===== src/rtl/rename_if.sv =====
// Handshake and commit bundle between decode, the rename stage and dispatch.
// The slave modport is the rename stage's own view of the bundle.
interface rename_if #(
  parameter int AW = 5,
  parameter int PW = 6
);
  logic          in_valid;
  logic          in_ready;
  logic [6:0]    in_opcode;
  logic [AW-1:0] in_rs1;
  logic [AW-1:0] in_rs2;
  logic [AW-1:0] in_rd;
  logic [31:0]   in_instr;

  logic          out_valid;
  logic          out_ready;
  logic [6:0]    out_opcode;
  logic [PW-1:0] out_ps1;
  logic [PW-1:0] out_ps2;
  logic [PW-1:0] out_pd;
  logic [PW-1:0] out_old_pd;
  logic [31:0]   out_instr;

  logic          commit_valid;
  logic [PW-1:0] commit_pd;
  logic [PW:0]   free_count;
  logic          overflow_err;

  modport master (
    output in_valid, in_opcode, in_rs1, in_rs2, in_rd, in_instr,
    output out_ready, commit_valid, commit_pd,
    input  in_ready, out_valid, out_opcode, out_ps1, out_ps2, out_pd,
    input  out_old_pd, out_instr, free_count, overflow_err
  );

  modport slave (
    input  in_valid, in_opcode, in_rs1, in_rs2, in_rd, in_instr,
    input  out_ready, commit_valid, commit_pd,
    output in_ready, out_valid, out_opcode, out_ps1, out_ps2, out_pd,
    output out_old_pd, out_instr, free_count, overflow_err
  );
endinterface


===== src/rtl/rename_unit.sv =====
// Register rename stage: RAT lookup for sources, free-list allocation for the
// destination, and a commit port that returns retired mappings to the free list.
module rename_unit #(
  parameter int ARCH_REGS = 32,
  parameter int PHYS_REGS = 64
) (
  input  logic     clk,
  input  logic     rst_n,
  rename_if.slave  bus
);
  localparam int AW       = $clog2(ARCH_REGS);
  localparam int PW       = $clog2(PHYS_REGS);
  localparam int FL_DEPTH = PHYS_REGS - ARCH_REGS;
  localparam int FLW      = (FL_DEPTH > 1) ? $clog2(FL_DEPTH) : 1;

  localparam logic [6:0] OP_STORE  = 7'b0100011;
  localparam logic [6:0] OP_BRANCH = 7'b1100011;

  logic [PW-1:0]  rat       [ARCH_REGS];
  logic [PW-1:0]  free_list [FL_DEPTH];
  logic [FLW-1:0] head;
  logic [FLW-1:0] tail;
  logic [PW:0]    count;

  logic          out_valid_q;
  logic [6:0]    out_opcode_q;
  logic [PW-1:0] out_ps1_q;
  logic [PW-1:0] out_ps2_q;
  logic [PW-1:0] out_pd_q;
  logic [PW-1:0] out_old_pd_q;
  logic [31:0]   out_instr_q;
  logic          overflow_q;

  logic needs_alloc;
  logic in_ready;
  logic accept;
  logic alloc;
  logic commit_req;
  logic fl_has_room;
  logic commit_ok;
  logic commit_drop;

  function automatic logic [FLW-1:0] wrap_inc(input logic [FLW-1:0] p);
    return (p == FLW'(FL_DEPTH - 1)) ? '0 : p + FLW'(1);
  endfunction

  // x0 writes, stores and branches produce no destination and take no register.
  assign needs_alloc = (bus.in_rd != AW'(0)) &&
                       (bus.in_opcode != OP_STORE) &&
                       (bus.in_opcode != OP_BRANCH);
  assign in_ready    = (!out_valid_q || bus.out_ready) &&
                       (!needs_alloc || count != '0);
  assign accept      = bus.in_valid && in_ready;
  assign alloc       = accept && needs_alloc;

  // A commit into a full list is still legal when an allocation frees a slot this cycle.
  assign commit_req  = bus.commit_valid && (bus.commit_pd != '0);
  assign fl_has_room = count < (PW+1)'(FL_DEPTH);
  assign commit_ok   = commit_req && (fl_has_room || alloc);
  assign commit_drop = commit_req && !fl_has_room && !alloc;

  always_ff @(posedge clk or negedge rst_n) begin
    if (!rst_n) begin
      for (int i = 0; i < ARCH_REGS; i++) rat[i] <= PW'(i);
    end else if (alloc) begin
      rat[bus.in_rd] <= free_list[head];
    end
  end

  always_ff @(posedge clk or negedge rst_n) begin
    if (!rst_n) begin
      for (int i = 0; i < FL_DEPTH; i++) free_list[i] <= PW'(ARCH_REGS + i);
    end else if (commit_ok) begin
      free_list[tail] <= bus.commit_pd;
    end
  end

  always_ff @(posedge clk or negedge rst_n) begin
    if (!rst_n) begin
      head  <= '0;
      tail  <= '0;
      count <= (PW+1)'(FL_DEPTH);
    end else begin
      if (alloc)     head <= wrap_inc(head);
      if (commit_ok) tail <= wrap_inc(tail);
      case ({alloc, commit_ok})
        2'b10:   count <= count - (PW+1)'(1);
        2'b01:   count <= count + (PW+1)'(1);
        default: count <= count;
      endcase
    end
  end

  // Sources read the RAT before this cycle's destination write lands.
  always_ff @(posedge clk or negedge rst_n) begin
    if (!rst_n) begin
      out_valid_q  <= 1'b0;
      out_opcode_q <= '0;
      out_ps1_q    <= '0;
      out_ps2_q    <= '0;
      out_pd_q     <= '0;
      out_old_pd_q <= '0;
      out_instr_q  <= '0;
    end else if (accept) begin
      out_valid_q  <= 1'b1;
      out_opcode_q <= bus.in_opcode;
      out_ps1_q    <= rat[bus.in_rs1];
      out_ps2_q    <= rat[bus.in_rs2];
      out_pd_q     <= needs_alloc ? free_list[head] : '0;
      out_old_pd_q <= needs_alloc ? rat[bus.in_rd] : '0;
      out_instr_q  <= bus.in_instr;
    end else if (out_valid_q && bus.out_ready) begin
      out_valid_q  <= 1'b0;
    end
  end

  always_ff @(posedge clk or negedge rst_n) begin
    if (!rst_n)           overflow_q <= 1'b0;
    else if (commit_drop) overflow_q <= 1'b1;
  end

  assign bus.in_ready     = in_ready;
  assign bus.out_valid    = out_valid_q;
  assign bus.out_opcode   = out_opcode_q;
  assign bus.out_ps1      = out_ps1_q;
  assign bus.out_ps2      = out_ps2_q;
  assign bus.out_pd       = out_pd_q;
  assign bus.out_old_pd   = out_old_pd_q;
  assign bus.out_instr    = out_instr_q;
  assign bus.free_count   = count;
  assign bus.overflow_err = overflow_q;
endmodule


===== src/flat_wrapper.sv =====
// flat-port wrapper written by rule: the top's interface ports become plain ports
module rename_unit_flat 
#(
  parameter int ARCH_REGS = 32,
  parameter int PHYS_REGS = 64
)
  (clk, rst_n, bus_in_valid, bus_in_opcode, bus_in_rs1, bus_in_rs2, bus_in_rd, bus_in_instr, bus_out_ready, bus_commit_valid, bus_commit_pd, bus_in_ready, bus_out_valid, bus_out_opcode, bus_out_ps1, bus_out_ps2, bus_out_pd, bus_out_old_pd, bus_out_instr, bus_free_count, bus_overflow_err);
  rename_if #(.AW(5), .PW(6)) bus_i ();
  input  logic clk;
  input  logic rst_n;
  input wire logic [$bits(bus_i.in_valid)-1:0] bus_in_valid;
  input wire logic [$bits(bus_i.in_opcode)-1:0] bus_in_opcode;
  input wire logic [$bits(bus_i.in_rs1)-1:0] bus_in_rs1;
  input wire logic [$bits(bus_i.in_rs2)-1:0] bus_in_rs2;
  input wire logic [$bits(bus_i.in_rd)-1:0] bus_in_rd;
  input wire logic [$bits(bus_i.in_instr)-1:0] bus_in_instr;
  input wire logic [$bits(bus_i.out_ready)-1:0] bus_out_ready;
  input wire logic [$bits(bus_i.commit_valid)-1:0] bus_commit_valid;
  input wire logic [$bits(bus_i.commit_pd)-1:0] bus_commit_pd;
  output wire logic [$bits(bus_i.in_ready)-1:0] bus_in_ready;
  output wire logic [$bits(bus_i.out_valid)-1:0] bus_out_valid;
  output wire logic [$bits(bus_i.out_opcode)-1:0] bus_out_opcode;
  output wire logic [$bits(bus_i.out_ps1)-1:0] bus_out_ps1;
  output wire logic [$bits(bus_i.out_ps2)-1:0] bus_out_ps2;
  output wire logic [$bits(bus_i.out_pd)-1:0] bus_out_pd;
  output wire logic [$bits(bus_i.out_old_pd)-1:0] bus_out_old_pd;
  output wire logic [$bits(bus_i.out_instr)-1:0] bus_out_instr;
  output wire logic [$bits(bus_i.free_count)-1:0] bus_free_count;
  output wire logic [$bits(bus_i.overflow_err)-1:0] bus_overflow_err;
  assign bus_i.in_valid = bus_in_valid;
  assign bus_i.in_opcode = bus_in_opcode;
  assign bus_i.in_rs1 = bus_in_rs1;
  assign bus_i.in_rs2 = bus_in_rs2;
  assign bus_i.in_rd = bus_in_rd;
  assign bus_i.in_instr = bus_in_instr;
  assign bus_i.out_ready = bus_out_ready;
  assign bus_i.commit_valid = bus_commit_valid;
  assign bus_i.commit_pd = bus_commit_pd;
  assign bus_in_ready = bus_i.in_ready;
  assign bus_out_valid = bus_i.out_valid;
  assign bus_out_opcode = bus_i.out_opcode;
  assign bus_out_ps1 = bus_i.out_ps1;
  assign bus_out_ps2 = bus_i.out_ps2;
  assign bus_out_pd = bus_i.out_pd;
  assign bus_out_old_pd = bus_i.out_old_pd;
  assign bus_out_instr = bus_i.out_instr;
  assign bus_free_count = bus_i.free_count;
  assign bus_overflow_err = bus_i.overflow_err;
  rename_unit #(.ARCH_REGS(ARCH_REGS), .PHYS_REGS(PHYS_REGS)) u_core (.clk(clk), .rst_n(rst_n), .bus(bus_i));
endmodule

===== config.mk =====
export PLATFORM = asap7
export DESIGN_NAME = rename_unit_flat
export DESIGN_NICKNAME = d
export VERILOG_FILES = /design/src/rtl/rename_if.sv /design/src/rtl/rename_unit.sv /design/src/flat_wrapper.sv
export SDC_FILE = /design/constraint.sdc
export NUM_CORES = 1
export LEC_CHECK = 0
export ABC_AREA = 1
export BUFFER_PORTS_ARGS = -buffer_cell BUFx4_ASAP7_75t_R
export CAP_MARGIN = 10
export CORE_MARGIN = 1
export CORE_UTILIZATION = 50
export CORNER = BC
export DETAILED_ROUTE_END_ITERATION = 8
export PLACE_DENSITY = 0.77
export SYNTH_ARGS = -nofsm -noshare
export SYNTH_HDL_FRONTEND = slang
export SYNTH_SLANG_ARGS = --single-unit

===== constraint.sdc =====
# times in ps, capacitances in fF
create_clock -name clk -period 365 [get_ports clk]
set_input_delay 36.5 -clock clk [delete_from_list [all_inputs] [get_ports clk]]
set_output_delay 36.5 -clock clk [all_outputs]
set_load 2 [all_outputs]

== Word level (Yosys, flattened, before mapping) ==
Index checks and enable logic that the tools add are counted.

* Register bits: 466
* Latch bits: 0
* Bits in writable memories: 0
* ROM bits: 0
* Bits of input ports: 65
* Output and inout bits: 73
* Word-level logic and storage cells: 147
* Memories kept: 0

* Add/sub/neg operators: 4
* $mul: 0
* Div/mod/pow operators: 0
* $lt $le $gt $ge: 8
* Equality and inequality tests: 6
* Shift operators: 0
* Multiplexer cells: 25
* Bitwise operators: 5
* Reduce and logical (&&, ||, !) cells: 24

{| class="wikitable"
|+ Operators with widths
! operator !! number
|-
| bitwise mux 192 bit || 2
|-
| binary-select mux 6 bit (select 5 bit) || 4
|-
| 2-to-1 mux 6 bit || 12
|-
| demux 6 bit (select 5 bit) || 2
|-
| greater-or-equal comparator 6 bit (second input constant) || 5
|-
| inverter 5 -> 6 bit || 5
|-
| one-hot mux 7 bit (2 select lines) || 1
|-
| logical AND 1 bit || 12
|-
| less-than comparator 6 x 1 -> 1 bit (second input constant) || 2
|-
| adder 5 x 1 -> 5 bit (second input constant) || 2
|-
| == test 5 bit (second input constant) || 2
|-
| 2-to-1 mux 5 bit || 2
|-
| adder 7 x 1 -> 7 bit (second input constant) || 1
|-
| less-than comparator 7 x 6 -> 1 bit (second input constant) || 1
|-
| inequality test 7 x 6 -> 1 bit (second input constant) || 1
|-
| inequality test 7 bit (second input constant) || 1
|-
| nonzero test 7 bit || 1
|-
| subtractor 7 x 1 -> 7 bit (second input constant) || 1
|-
| nonzero test 6 bit || 1
|-
| nonzero test 5 bit || 1
|-
| zero test 1 bit || 4
|-
| nonzero test 2 bit || 2
|-
| logical OR 1 bit || 3
|-
| == test 2 x 1 -> 1 bit (second input constant) || 1
|-
| 2 further kinds || 3
|}

== Logic depth before layout (Yosys ltp) ==
Gate-level depths: netlist of run 1.

* Depth in word-level cells: 12
* Mapped depth: 15
* Depth with buffers taken out: 14

== Least setup slack after synthesis of run 1 ==
OpenSTA, ideal clock, no wires.

* Path kind: register to register
* Start: reg u_core.count[5] (netlist: u_core.bus.free_count[5])
* End: reg u_core.count[6] (netlist: u_core.bus.free_count[6])
* Arrival: 260.3 ps
* Data required time: 350.3 ps
* Path slack: 90.0 ps
* Cell stages (with the launch flop): 13
* Path buffers: 1
* Period minus slack after synthesis: 275.0 ps
* Path through: DFFASRHQNx1 AND2x2 NAND2x1 NOR2x1 OR4x1 BUFx6f INVx6 NOR2x2 FAx1 OAI21x1 NOR2x1 AOI21x1 XOR2x2

* Longest elaborated chain between the ends: 9
* Elaborated cells on any way between the ends: 14
* Classes of those cells: 2 x add/sub; 1 x order compare; 2 x eq/ne; 1 x mux; 8 x reduce/logical

{| class="wikitable"
|+ RTL lines
! item !! RTL line !! source
|-
| start: declaration || rename_unit.sv:23 || <nowiki>logic [PW:0] count;</nowiki>
|-
| start signal: assignment || rename_unit.sv:82 || <nowiki>count <= (PW+1)'(FL_DEPTH);</nowiki>
|-
| start signal: assignment || rename_unit.sv:87 || <nowiki>2'b10: count <= count - (PW+1)'(1);</nowiki>
|-
| start signal: assignment || rename_unit.sv:88 || <nowiki>2'b01: count <= count + (PW+1)'(1);</nowiki>
|-
| parallel branches: the longest is 9 deep, another holds less-than comparator 7 x 6 -> 1 bit || n/a ||
|}

Parallel ways; which one is timed is not known.
A chain may end at the register's enable or synchronous reset.

== Worst setup path in the final report of run 1 ==
* Start: reg u_core.head[1]
* End: reg u_core.rat[94] (netlist bit)

* Longest elaborated chain between the ends: 5

{| class="wikitable"
|+ RTL lines
! item !! RTL line !! source
|-
| start: declaration || rename_unit.sv:21 || <nowiki>logic [FLW-1:0] head;</nowiki>
|-
| start signal: assignment || rename_unit.sv:84 || <nowiki>if (alloc) head <= wrap_inc(head);</nowiki>
|-
| inverter 5 -> 6 bit (not written as such) || rename_unit.sv:66 || <nowiki>rat[bus.in_rd] <= free_list[head];</nowiki>
|-
| binary-select mux 6 bit (select 5 bit) || rename_unit.sv:66 ||
|-
| 2-to-1 mux 6 bit (not written as such) (2 in series) || rename_unit.sv:66 ||
|-
| bitwise mux 192 bit || rename_unit.sv:66 ||
|-
| end signal: indexed assignment || rename_unit.sv:66 ||
|-
| end: declaration || rename_unit.sv:19 || <nowiki>logic [PW-1:0] rat [ARCH_REGS];</nowiki>
|}

No other way between the ends. The select of a mux whose other input is x is not followed.

==> out/metrics.cfg, run 1 <==
[timing]
fmax_mhz=3050
tightest_slew_ps=308
setup_viol=0
finalWorstSetupSlack_ps=37.1
finalHoldViolations=0
worst_clock_skew_ps=10.8
fin_setup_tns_ps=0
rsz0062_at_grt=no
maxSlewViolCount=0
fin_crit_sh_pct=89.8
period_needed_ps=328
whs_ps=5.43
relSlewSlack_pct=3.81

[setup_path]
crit_chain=INVx3 -> BUFx3 -> AO21x1 -> AO21x1 -> OA211x2 -> NAND2x1 -> AND3x1 -> OAI21x1 -> NAND2x1 -> BUFx3 -> AO21x1
cp_slowest_cell=DFFASRHQNx1
cp.arrival_ps=388
cpMostUsedCell=AO21x1
cp_data_required_time_ps=425
timing_worst_setup_path_type=reg2reg
r2r_cells=11
crit_fanout=32
end_kind=flop
start_kind=flop
slowest_delay_ps=66

[drt]
drt_wl_total_mm=10.7
viasPerCell=7.91
wirelength_m2_mm=3.49
num_vias=31300
wl_per_cell_um=2.70
dr.pass1.iters=6
ant_nets=0
wl_m3_mm=5.34
dr_wl_m4_mm=1.68
dr.first_iter.drc_count=929
drc=0

[final_layout]
syn_to_final_growth_pct=12.9
layout_commonest_cell=AO21x1
nNetsFinal=3746
fill_cells=4188
final_core_util_pct=56.9
antenna_cells=0
final_cell_mix=AO21x1 (596), DFFASRHQNx1 (460), TIEHIx1 (460)
final_layout_size_suffix_gt1_share_pct=26.5

[synth]
ys_warn_count=1
ys_seq_area_share_pct=42.8
synthFlopType=DFFASRHQNx1
yosysTopAreaCell=DFFASRHQNx1
synth.distinct_cells=42
yosysTopAreaCellShare_pct=42.8
netlist_instances=3074
synthArstFlopShare_pct=100
ys_seq_elements=460
netlist_area_um2=407
synth_area_leaders=DFFASRHQNx1 (43%), AO21x1 (13%), OA21x2 (8.4%), NAND2x1 (6.0%), NOR2x1 (5.1%)
synth.avg_cell_area_um2=0.132

[die]
die_y_um=30.5
die-area_um2=933
core.rowCount=105
fp.dieW_um=30.5
ioPinCount=138
fp.coreArea_um2=808
start_util_pct=50.4

[clock_network]
cts_tree=built
numCtsBuffers=26
cts_root_buf=BUFx8
h-tree-depth=1
clock_path_buffers=3
post-cts-setup-buffers=0
clock_sinks=460
clkTransAtPathRegs_ps=14
insertion_delay_ps=80

[pwr]
power_mw=8.97
power_per_cell_area_nw_per_um2=19500
ir_drop_v=0.00818
leakage_nw=232

[place]
pre_cts_ws_ps=44.2
gp_routability_congestion=0.656
dp_hpwl_mm=7.03
numPortBuffers=137

[min_path]
hp-class=in2reg
worstHoldPathCells=5

[global_route]
overflow=0
grt_pass1_vias=26700
grt_max_degree=81
track_usage_pct=13.4
grt_pass1_wl_mm=15.9

[outcome]
outcome=complete, no violations

[job]
timing.max_cap.violations=0

-- flip-flops by register name (all words and copies together) (netlist names) --
name,flops
u_core.bus.out_old_pd,6
u_core.bus.out_valid,1
u_core.tail,5
u_core.rat,186
u_core.bus.out_ps1,6
u_core.bus.out_ps2,6
u_core.free_list,192
u_core.bus.out_instr,32
u_core.bus.free_count,7
u_core.bus.out_pd,6
u_core.head,5
u_core.bus.overflow_err,1
u_core.bus.out_opcode,7
-- power breakdown --
part           switching (mW)  internal, mW  total [mW]
combinational            2.36          2.07        4.43
sequential              0.490          2.59        3.08
clock                   0.729         0.735        1.46
total                    3.57          5.39        8.97
-- cell families after synthesis --
family,after synthesis,share of synthesized area [%]
simple gates,778,17.5
flops,460,42.8
buf+inv,601,8.48
fa+ha+maj,1,0.0501
other cells,1,0.0107
xor+xnor,11,0.433
compound gates,1222,30.8
-- through the flow --
step / area (um^2) / cells
floorplan: 427 / 3533
global placement: 439 / 3784
detailed placement: 439 / 3784
CTS: 460 / 3963
global route: 460 / 3963
finish: 460 / 3963
-- cell usage after synthesis, types with 10 or more instances --
cell type / n
BUFx2: 185
BUFx3: 18
AO22x1: 42
NAND2x2: 26
AO21x1: 596
AOI22x1: 10
AND2x2: 146
OAI22x1: 13
AO32x1: 12
INVx1: 370
OAI21x1: 63
OA21x2: 336
NAND2x1: 279
AOI221x1: 17
AOI21x1: 17
DFFASRHQNx1: 460
XOR2x2: 11
NOR2x1: 238
AND3x1: 62
AO221x1: 66
BUFx6f: 12
OA211x2: 46
-- per-layer routing --
layer	vias to the layer above	GRT usage [%]	part of all wire [%]
M2	17300	33.0	33
M7	-	0.0717	0.047
M1	11000	-	-
M5	2	1.51	1.6
M3	2868	27.8	50
M6	2	0.00669	0
M4	155	3.13	16
-- path summary, 6_finish.rpt --
| check | startpoint | end | slack [ps] |
|---|---|---|---|
| max | u_core.head[1] | u_core.rat[94] | 37 |
| min | bus_out_ready | u_core.bus.out_valid | 5 |
| max reg2reg | u_core.head[1] | u_core.rat[94] | 37 |
| min reg2reg | u_core.bus.out_ps1[3] | u_core.bus.out_ps1[3] | 38 |
| max in group asynchronous | rst_n | u_core.rat[104] | 192 |
| min in group asynchronous | rst_n | u_core.rat[138] | 15 |
-- timing repair --
item / 4_1_cts / 5_1_grt
setup endpoints to repair: 0 / 0
gates resized for setup: 0 / 0
hold buffers: 131 / 0
hold endpoints to repair: 168 / 0
-- worst max-delay path, delay by kind of cell (launching register included) --
| kind | cells | cell delay [ps] |
|---|---|---|
| AO/OA/AOI/OAI | 5 | 93 |
| buffers and inverters | 3 | 87 |
| flip-flops | 1 | 66 |
| AND/OR/NAND/NOR | 3 | 45 |
-- layout make-up --
| cell class | instances | area [um^2] | area share (%) |
|---|---|---|---|
| sequential | 460 | 174 | 37.9 |
| multi-input combinational | 2012 | 198 | 43.1 |
| clock buffer | 34 | 9.11 | 1.98 |
| tap | 263 | 7.67 | 1.67 |
| inverter | 381 | 17.0 | 3.69 |
| tie | 460 | 20.1 | 4.38 |
| timing repair buffer | 339 | 31.0 | 6.74 |
| clock inverter | 14 | 2.20 | 0.479 |
Note: power is estimated with default switching activity, not from simulation.
==> run 2: changes to the inputs <==
--- a/config.mk
+++ b/config.mk
@@ -13,6 +13,7 @@
 export CORNER = BC
 export DETAILED_ROUTE_END_ITERATION = 8
 export PLACE_DENSITY = 0.77
+export REMOVE_ABC_BUFFERS = 1
 export SYNTH_ARGS = -nofsm -noshare
 export SYNTH_HDL_FRONTEND = slang
 export SYNTH_SLANG_ARGS = --single-unit
==> run 2 against run 1 <==
Net effect: routed wire length decreased by 0.56%; critical path depth decreased by 1; cell count decreased by 0.13%; maximum frequency decreased by 1.7%; non-clock buffer count decreased by 2; clock power decreased by 4%; first-iteration DRC count decreased by 12%; critical path type unchanged; critical endpoint is now u_core.rat[124]; largest cell class unchanged.
==> out/metrics.cfg, run 2 (synthesis gave the netlist of run 1 again) <==
[timing]
maxSlewViolCount=0  ; unchanged
setup_viol=0  ; unchanged
period_needed_ps=334  ; +5.78 ps
rsz0062_at_grt=no
fin_crit_sh_pct=91.4  ; +1.6 points
relSlewSlack_pct=43.3  ; +40 points
fmax_mhz=3000  ; -1.7%
finalWorstSetupSlack_ps=31.3  ; -5.78 ps
tightest_slew_ps=181  ; -126 ps
finalHoldViolations=0  ; unchanged
worst_clock_skew_ps=10.7  ; -0.0229 ps

[drt]
dr.pass1.iters=5  ; -1
drt_wl_total_mm=10.6  ; -0.56%
drc=0  ; unchanged
viasPerCell=7.89  ; -0.21%
wl_per_cell_um=2.68  ; -0.44%
num_vias=31200  ; -0.33%
dr_wl_m4_mm=1.67  ; -0.77%
dr.first_iter.drc_count=821  ; -12%
ant_nets=0  ; unchanged
wirelength_m2_mm=3.36  ; -3.6%
wl_m3_mm=5.32  ; -0.36%

[outcome]
outcome=complete, no violations

[final_layout]
antenna_cells=0  ; unchanged
final_cell_mix=AO21x1 (596), DFFASRHQNx1 (460), TIEHIx1 (460)
syn_to_final_growth_pct=12.5
seqCellArea_um2=174  ; unchanged
final_core_util_pct=56.7  ; -0.22 points
final_layout_size_suffix_gt1_share_pct=26.4  ; -0.10 points
nNetsFinal=3743  ; -0.080%
layout_commonest_cell=AO21x1
fill_cells=4178  ; -0.24%
fin_cells=3958  ; -0.13%
multi_input_area_um2=198  ; unchanged
regMostFlops=u_core.free_list
final_cell_area_um2=458  ; -0.39%
largest_reg_flops=192  ; unchanged

[job]
timing.max_cap.violations=0  ; unchanged

[clock_network]
numCtsBuffers=25  ; -3.8%
cts_tree=built
h-tree-depth=1  ; unchanged
cts_root_buf=BUFx8
clock_path_buffers=3  ; unchanged
clkTransAtPathRegs_ps=17  ; +3 ps
clock_sinks=460  ; unchanged
insertion_delay_ps=77  ; -3 ps

[setup_path]
start_kind=flop
slowest_delay_ps=64  ; -3 ps
crit_fanout=45  ; +41%
crit_buf_inv=2  ; -1
cpMostUsedCell=AO21x1
cp_slowest_cell=DFFASRHQNx1
cp.arrival_ps=391  ; +4 ps
end_kind=flop
timing_worst_setup_path_type=reg2reg
cp_data_required_time_ps=423  ; -2 ps
cpLargestDelayFamily=compound AO/OA/AOI/OAI gates
cp.depth=10  ; -1
r2r_cells=10  ; -1
crit_chain=INVx3 -> AO21x1 -> AO21x1 -> OA211x2 -> NAND2x1 -> AND3x1 -> OAI21x1 -> NAND2x1 -> BUFx3 -> AO21x1

[die]
start_util_pct=50.4  ; unchanged
fp.coreArea_um2=808  ; unchanged
core.rowCount=105  ; unchanged
die-area_um2=933  ; unchanged
ioPinCount=138  ; unchanged
die_y_um=30.5  ; unchanged
fp.dieW_um=30.5  ; unchanged

[place]
pre_cts_ws_ps=45.1  ; +0.878 ps
dp_hpwl_mm=6.89  ; -2.0%
numPortBuffers=137  ; unchanged
dp_cells=3780  ; -0.11%
placed_area_um2=438  ; -0.16%
gp_routability_congestion=0.643  ; -1.9%

[pwr]
leakage_nw=231  ; -0.52%
power_mw=8.82  ; -1.6%
ir_drop_v=0.00974  ; +19%
power_per_cell_area_nw_per_um2=19300  ; -1.2%

[min_path]
hp-class=in2async

[global_route]
overflow=0  ; unchanged
grt_pass1_vias=26800  ; +0.30%
grt_pass1_wl_mm=15.7  ; -1.0%
track_usage_pct=13.3  ; -0.10 points
grt_max_degree=77  ; -4.9%

[run 2: final timing paths]
kind | slack [ps] | startpoint | to
setup / recovery | 31 | u_core.head[1] | u_core.rat[124]
hold / removal | 4 | rst_n | u_core.rat[23]
setup reg to reg | 31 | u_core.head[1] | u_core.rat[124]
hold reg to reg | 38 | u_core.bus.out_ps2[2] | u_core.bus.out_ps2[2]
max in group asynchronous | 234 | rst_n | u_core.rat[55]
min in group clk | 6 | bus_commit_pd[4] | u_core.free_list[34]
[run 2: stage by stage]
step / hold slack [ps] / TNS (ps)
floorplan: 10.7 / -53093
detailed placement: 38.3 / 0
global placement: 38.0 / 0
global route: 3.05 / 0
finish: 3.92 / 0
CTS: 1.31 / 0
[run 2: tightest hold or removal path, cell delays in order]
cell,delay [ps]
BUFx2,10
BUFx2,12
BUFx12,17
BUFx6f,28
[run 2: timing repair]
item / 4_1_cts / 5_1_grt
endpoints found under the hold margin: 197 / 0
resized for setup: 0 / 0
hold buffers: 133 / 0
setup buffers: 0 / 0
[run 2: area by class of cell]
| type | instances | area share, % |
|---|---|---|
| Clock buffer | 37 | 2.00 |
| Timing Repair Buffer | 337 | 6.64 |
| Inverter | 381 | 3.71 |
| Clock inverter | 8 | 0.204 |
| Tie cell | 460 | 4.39 |
| Tap cell | 263 | 1.67 |
| Multi-Input combinational cell | 2012 | 43.3 |
| Sequential cell | 460 | 38.1 |
[run 2: power breakdown]
| part | switching [mW] | total, mW | internal [mW] | leakage, nW |
|---|---|---|---|---|
| registers | 0.485 | 3.08 | 2.59 | 53.0 |
| clock network | 0.692 | 1.40 | 0.711 | 9.52 |
| logic | 2.30 | 4.35 | 2.04 | 169 |
[run 2: metal layers]
metal / GRT usage [%] / share of wire [%]
M5: 2.08 / 2.4
M6: 0.0535 / 0.075
M2: 30.9 / 32
M7: 0.0478 / 0.056
M3: 28.3 / 50
M4: 3.64 / 16
